===== src/rtl/seq_div_32.sv =====
// Sequential restoring divider: one quotient bit per clock, WIDTH steps per division.
// Results, done and div_by_zero are registered; done pulses in the cycle after the DONE state.
module seq_div_32 #(
    parameter int WIDTH = 32
) (
    input  logic             clk,
    input  logic             reset,
    input  logic             start,
    input  logic [WIDTH-1:0] dividend,
    input  logic [WIDTH-1:0] divisor,
    output logic [WIDTH-1:0] quotient,
    output logic [WIDTH-1:0] remainder,
    output logic             busy,
    output logic             done,
    output logic             div_by_zero
);

    localparam int CW = $clog2(WIDTH + 1);

    typedef enum logic [1:0] {
        S_IDLE,
        S_RUN,
        S_DONE
    } state_t;

    state_t           state_q, state_d;
    logic [CW-1:0]    cnt_q, cnt_d;
    logic [WIDTH:0]   rem_q, rem_d;
    logic [WIDTH-1:0] quo_q, quo_d;
    logic [WIDTH-1:0] dsr_q, dsr_d;
    logic [WIDTH-1:0] quotient_q, quotient_d;
    logic [WIDTH-1:0] remainder_q, remainder_d;
    logic             done_q, done_d;
    logic             dbz_q, dbz_d;

    logic [WIDTH:0]   s_val;
    logic [WIDTH:0]   sub_b;
    logic [WIDTH+1:0] sub_full;
    logic [WIDTH:0]   t_val;
    logic             cout;

    // One restoring step: S = shifted partial remainder, T = S - divisor; carry-out means S >= divisor
    always_comb begin
        s_val    = {rem_q[WIDTH-1:0], quo_q[WIDTH-1]};
        sub_b    = ~{1'b0, dsr_q};
        sub_full = {1'b0, s_val} + {1'b0, sub_b} + {{(WIDTH + 1){1'b0}}, 1'b1};
        t_val    = sub_full[WIDTH:0];
        cout     = sub_full[WIDTH+1];
    end

    // Next-state and datapath control for IDLE / RUN / DONE
    always_comb begin
        state_d     = state_q;
        cnt_d       = cnt_q;
        rem_d       = rem_q;
        quo_d       = quo_q;
        dsr_d       = dsr_q;
        quotient_d  = quotient_q;
        remainder_d = remainder_q;
        done_d      = 1'b0;
        dbz_d       = dbz_q;
        case (state_q)
            S_IDLE: begin
                if (start) begin
                    dsr_d   = divisor;
                    rem_d   = '0;
                    quo_d   = dividend;
                    cnt_d   = '0;
                    dbz_d   = (divisor == '0);
                    state_d = (divisor == '0) ? S_DONE : S_RUN;
                end
            end
            S_RUN: begin
                rem_d = cout ? t_val : s_val;
                quo_d = {quo_q[WIDTH-2:0], cout};
                cnt_d = cnt_q + 1'b1;
                if (cnt_q == CW'(WIDTH - 1)) begin
                    state_d = S_DONE;
                end
            end
            S_DONE: begin
                // Zero divisor: Q still holds the untouched dividend, so it becomes the remainder
                done_d      = 1'b1;
                quotient_d  = dbz_q ? '1 : quo_q;
                remainder_d = dbz_q ? quo_q : rem_q[WIDTH-1:0];
                state_d     = S_IDLE;
            end
            default: begin
                state_d = S_IDLE;
            end
        endcase
    end

    // State and datapath registers, cleared asynchronously by reset
    always_ff @(posedge clk or posedge reset) begin
        if (reset) begin
            state_q     <= S_IDLE;
            cnt_q       <= '0;
            rem_q       <= '0;
            quo_q       <= '0;
            dsr_q       <= '0;
            quotient_q  <= '0;
            remainder_q <= '0;
            done_q      <= 1'b0;
            dbz_q       <= 1'b0;
        end else begin
            state_q     <= state_d;
            cnt_q       <= cnt_d;
            rem_q       <= rem_d;
            quo_q       <= quo_d;
            dsr_q       <= dsr_d;
            quotient_q  <= quotient_d;
            remainder_q <= remainder_d;
            done_q      <= done_d;
            dbz_q       <= dbz_d;
        end
    end

    assign quotient    = quotient_q;
    assign remainder   = remainder_q;
    assign busy        = (state_q != S_IDLE);
    assign done        = done_q;
    assign div_by_zero = dbz_q;

endmodule


===== config.mk =====
export PLATFORM = asap7
export DESIGN_NAME = seq_div_32
export DESIGN_NICKNAME = d
export VERILOG_FILES = /design/src/rtl/seq_div_32.sv
export SDC_FILE = /design/constraint.sdc
export NUM_CORES = 1
export LEC_CHECK = 0
export ABC_CLOCK_PERIOD_IN_PS = 790
export BUFFER_PORTS_ARGS = -buffer_cell BUFx2_ASAP7_75t_R
export CAP_MARGIN = 15
export CORE_MARGIN = 0.5
export CORE_UTILIZATION = 45
export CORNER = BC
export CTS_BUF_LIST = BUFx2_ASAP7_75t_R BUFx4_ASAP7_75t_R BUFx8_ASAP7_75t_R
export DETAILED_ROUTE_END_ITERATION = 16
export PLACE_DENSITY = 0.62
export SLEW_MARGIN = 20
export SYNTH_ARGS = -nofsm -noshare
export SYNTH_HDL_FRONTEND = slang
export SYNTH_SLANG_ARGS = --single-unit

===== constraint.sdc =====
# times in ps, capacitances in fF
create_clock -name clk -period 790 [get_ports clk]
set_input_delay 0 -clock clk [delete_from_list [all_inputs] [get_ports clk]]
set_output_delay 0 -clock clk [all_outputs]
set_load 1 [all_outputs]

After elaboration in Yosys (flattened, before gate mapping)
Cells that the tools add are included.
Storage, ports and cells
  logic and storage cells: 39
  register bits after elaboration: 170
  output and inout port bits: 67
  input bits: 67
Cells by class
  reductions and logical operators: 7
  bitwise gates (word level): 1
  equality and inequality tests: 5
  multiplexer cells: 14
  add/sub/neg operators: 3
Operators with widths (count)
  32-bit two-way mux: 5
  32-bit case mux with 2 select lines: 2
  33-bit by 33-bit adder with 34-bit output: 1
  34-bit by 1-bit adder with 34-bit output (second input constant): 1
  32-bit inverter with 33-bit output: 1
  32-bit logical NOT: 1
  6-bit case mux with 2 select lines: 1
  6-bit by 1-bit adder with 6-bit output (second input constant): 1
  6-bit by 5-bit == test with 1-bit output (second input constant): 1
  2-bit two-way mux: 3
  6-bit two-way mux: 1
  2-bit AND reduction: 3
  2-bit != test (second input constant): 2
  2-bit case mux with 2 select lines: 1
  2-bit nonzero test: 2
  2-bit by 1-bit == test with 1-bit output (second input constant): 1
  2-bit == test (second input constant): 1
  2-bit logical NOT: 1
  1-bit two-way mux: 1

Depth between registers and ports, before layout
  depth in word-level cells: 5
  gate-level depth with buffers: 12
  depth with buffers taken out: 12

Least setup slack after synthesis
Ideal clock, no wire load.
  path type: reg-to-reg
  start point: reg dsr_q[0]
  end point: reg rem_q[18]
  slack: 491.1 ps
  path buffers: 0
  library setup time: 14.9 ps
  arrival: 284.0 ps
  required time: 775.1 ps
  stages on the path, launching flop included: 13
  clock period less this slack: 298.9 ps
  path through: DFFASRHQNx1 INVx1 NAND2x1 FAx1 OAI21x1 OA211x2 OA21x2 OA211x2 AO21x1 XOR2x2 AND3x2 XNOR2x1 AO32x1
On the way
  cells in the longest elaborated chain, start to end: 5
Ends and longest elaborated chain
  start: declaration: RTL line 30  | logic [WIDTH-1:0] dsr_q, dsr_d;
  start signal: assignment: RTL line 111  | dsr_q <= dsr_d;
  32-bit inverter with 33-bit output: RTL line 45  | sub_b = ~{1'b0, dsr_q};
  33-bit by 33-bit adder with 34-bit output: RTL line 46  | sub_full = {1'b0, s_val} + {1'b0, sub_b} + {{(WIDTH + 1){1'b0}}, 1'b1};
  34-bit by 1-bit adder with 34-bit output: RTL line 46
  32-bit two-way mux: RTL line 74  | rem_d = cout ? t_val : s_val;
  32-bit case mux with 2 select lines: RTL line 62  | case (state_q)
  end signal: assignment: RTL line 109  | rem_q <= rem_d;
  end: declaration: RTL line 28  | logic [WIDTH:0] rem_q, rem_d;
No other way between the ends.
A chain may end at the register's enable or synchronous reset.

Worst setup path after layout
  start point: reg state_q[1]
  end point: reg remainder_q[10] (netlist: remainder[10])
On the way
  cells in the longest elaborated chain, start to end: 1
Ends and longest elaborated chain
  start: declaration: RTL line 26  | state_t state_q, state_d;
  start signal: assignment: RTL line 107  | state_q <= state_d;
  2-bit == test: RTL line 62
  end signal: assignment: RTL line 113  | remainder_q <= remainder_d;
  end: declaration: RTL line 32  | logic [WIDTH-1:0] remainder_q, remainder_d;
No other way between the ends.

==> impl_results.md <==
* Global-route wire length before repair at 5745 um
* Setup-violating endpoint count in the final report at 0
* Final hold slack at 2.859 ps
* Clock root cell: BUFx4
* CTS Buffer Depth at 2
* Post-synthesis cell area at 155.8 um2
* Type of the worst setup path: reg -> reg
* Flip-flop cell with the highest count after synthesis: DFFASRHQNx1
* Logic gate share of total power at 0.498
* Area used by multi-input combinational logic at 80.37 um2
* Via count of the first global-routing pass at 11280
* Initial Util at 0.4581
* Post-route setup slack at 335.9 ps
* Largest stage delay, worst path at 106 ps
* Wire length per cell at 2.039 um
* Minimum clock period at 454.1 ps
* Clock-pin slew on the worst setup and hold paths at 16 ps
* First-pass iteration count of the detailed router at 4
* Class of the most critical hold timing path: in -> reg
* Ratio of final minimum period to clock period at 0.5749
* Setup repair after global routing missed its margin: no
* Total congestion overflow at 0
* Total routed wirelength at 3624 um
* Fraction of the mapped netlist area in compound gates at 0.2532
* Register Area at 64.44 um2
* Number of nets in the layout at 1696
* Total Routing Usage GR at 0.1159
* Number of placement rows at 68
* Routed length on M4 at 306 um
* Share of post-route cells with drive strength above 1 at 0.4528
* Number of diodes added for antenna fixing at 0
* Wl on M2 at 1477 um
* Synthesized-area fraction occupied by xor and xnor cells at 0.07066
* Sw Share at 0.4058
* Number of non-filler instances in the completed layout at 1777
* Clock skew at 5.496 ps
* Synthesized-area fraction occupied by adder cells at 0.01816
* Internal cell power at 0.001098 W
* Top cell family by delay on the critical path: buffers and inverters
* Highest Clock Rate at 2202 MHz
* Total power density per cell area at 9357 nW/um2
* Net switching power of the design at 0.0007497 W
* Via count of the routed design at 12327
* Run status: complete, no violations
* Crit path arrival time at 509 ps
* Kind of end point of the critical path: register
* CP max stage cell: DFFASRHQNx1
* Power share of the sequential group at 0.364
* Worst slew margin at 0.1946
* Data required time of the critical path at 845 ps
* Instance count after placement with tap cells included at 1477
* Pins Over Slew Limit at 0
* Core occupancy in the finished layout at 0.5806
* Syn-to-layout area delta at 26.75%
* Number of distinct library cells after synthesis at 43
* Syn avg cell area at 0.1409 um2
* Quantity of I/O buffers inserted on ports at 133
* Number of design-rule violations left by the first detailed-router iteration at 392
* Chip Height at 19.61 um
* Cell leakage power at 109.9 nW
* H-tree level count at 4
* Inserted Clock Buffers at 17
* Count of buffers added by post-CTS timing repair for setup at 0
* Flop and latch count out of synthesis at 170
* TritonCTS clock tree: done
* VDD IR-drop max at 2889 uV
* DP Wirelength at 2397 um
* M3 Routed Length at 1788 um
* Pre-CTS worst setup slack at 334.5 ps
* Final Wtd Congestion at 0.5721
* Maximum capacitance violations at 0
* Buffers and inverters on the worst path at 4
* Boundary Pins at 134
* Instance count of the mapped netlist at 1106
* Synthesized-area fraction occupied by and/or/nand/nor cells at 0.1730
* Final hold violation count at 0
* Average via count per standard cell at 6.937
* Residual antenna-violating net count after detailed routing at 0
* Part of the power in the clock network at 0.138
* Remaining design rule violation count at 0
* Synth warnings at 1
* Pin count of the biggest net entering global routing at 89
* Dominant combinational cell family by area after synthesis: compound AO/OA/AOI/OAI gates
* Area of the core at 340.1 um2
* Clock sinks at 170
* TNS Setup at 0 ps
* Clock latency reported for the late side of the worst-skew pair at 61 ps
* Seq/Total Area, Yosys at 0.4137
* Crit path launch type: register
* Worst-path fanout max at 65
* Register-to-register path setup slack at 336 ps
* Chip Width at 19.61 um
* Critical path, cell by cell: INVx1 -> NAND2x2 -> BUFx3 -> INVx1 -> BUFx3 -> OA211x2 -> AO21x1
* Worst-Margin Slew at 257.7 ps
* Fill cells at 1869
* Post-synth ARST share at 1.000
* Overall die area at 384.4 um2
## power groups by stage
stage	sequential (W)	combinational, W	clock [W]
floorplan	0.000622	0.000757	0
global placement	0.000680	0.000823	0
detailed placement	0.000680	0.000830	0
CTS	0.000672	0.000911	0.000257
global route	0.000684	0.000961	0.000266
finish	0.000673	0.000921	0.000254
## registers in the layout, summed over array words and instances, names as in the netlist
register	cells
dsr_q	32
quo_q	32
quotient	32
rem_q	32
remainder	32
cnt_q	6
state_q	2
div_by_zero	1
done	1
## worst paths after layout
check                        startpoint            end  cells after the start
max in group asynchronous         reset      rem_q[21]                      7
max                          state_q[1]  remainder[10]                      7
max reg2reg                  state_q[1]  remainder[10]                      7
min in group asynchronous         reset  remainder[11]                      7
min reg2reg                quotient[23]   quotient[23]                      1
min                         dividend[6]       quo_q[6]                      7
## repair_timing
item / CTS / global route
resized for setup: 0 / 0
setup endpoints to repair: 0 / 0
hold buffers: 261 / 5
hold endpoints to repair: 112 / 5
## through the flow
step | instance area, um2 | total power [W]
2_1_floorplan | 163.2 | 0.001379
3_3_place_gp | 171.8 | 0.001503
3_5_place_dp | 172.1 | 0.001510
4_1_cts | 196.5 | 0.001840
5_1_grt | 197.5 | 0.001911
6_report | 197.5 | 0.001848
## placed cells by master, fill, tap and decap left out, types with 4 or more instances in the layout
master,n
INVx2,5
OR4x1,8
AOI211x1,5
OA211x2,86
NOR2x1,4
OA21x2,47
XNOR2x1,18
OR5x1,4
AOI21x1,66
NAND2x1,112
TIEHIx1,170
AO221x1,6
MAJx2,20
AND3x1,47
XOR2x2,8
AO32x1,32
AND2x2,57
OR2x2,11
AND4x1,4
BUFx2,401
DFFASRHQNx1,170
INVx1,116
XNOR2x2,41
AO21x1,83
AND3x2,14
OAI21x1,21
INVx5,6
OR3x1,24
BUFx8,17
## cell families (layout without fill, tap and decap cells)
logic type | count (synthesis) | after routing
other | 1 | 170
AND/OR/NAND/NOR | 298 | 298
AO/OA/AOI/OAI | 355 | 355
flip-flops | 170 | 170
adder cells (fa/ha/maj) | 21 | 21
buffers and inverters | 194 | 560
XOR/XNOR | 67 | 67
## cell usage after synthesis (3+ instances only)
cell         count  share of area
AO32x1          32          0.024
BUFx6f           5         0.0047
BUFx2           64          0.030
AOI211x1         5         0.0056
AND2x2          57          0.032
OA211x2         86          0.064
AOI21x1         66          0.049
XOR2x2           8         0.0082
AO221x1          6         0.0056
OR3x1           25          0.014
OA21x2          47          0.031
INVx2            4         0.0015
AO21x1          84          0.047
NOR2x1           4         0.0022
AND4x1           4         0.0026
AO211x2          3         0.0045
AND5x1           3         0.0022
MAJx2           20          0.017
XNOR2x2         41          0.042
DFFASRHQNx1    170           0.41
OAI21x1         21          0.016
NAND2x1        114          0.064
AND3x2          14         0.0092
OR4x1            8         0.0052
OR5x1            4         0.0030
AND3x1          47          0.026
XNOR2x1         18          0.020
INVx1          118          0.033
OR2x2           11         0.0062
## cell type report
class                      count  share of cell area
multi-input combinational    741              0.4070
inverter                     122             0.02754
tap                          136             0.02008
tie                          170             0.03766
clock buffer                  20             0.01632
timing repair buffer         406              0.1542
clock inverter                12             0.01078
sequential                   170              0.3264
## metal layers
metal / up-vias / part of all wire / GRT usage
M7: - / 0 / 0
M6: 0 / 0 / 0
M5: 0 / 0.014 / 0.01667
M4: 69 / 0.084 / 0.02070
M3: 686 / 0.49 / 0.2348
M2: 6902 / 0.41 / 0.2946
M1: 4670 / - / -
## worst reg2reg max path, delay by kind of cell (launching register included)
kind | cells | stage delay, ps
compound gates | 2 | 73
buf+inv | 4 | 253
flops | 1 | 106
simple gates | 1 | 18
Note: power is estimated with default switching activity, not from simulation.
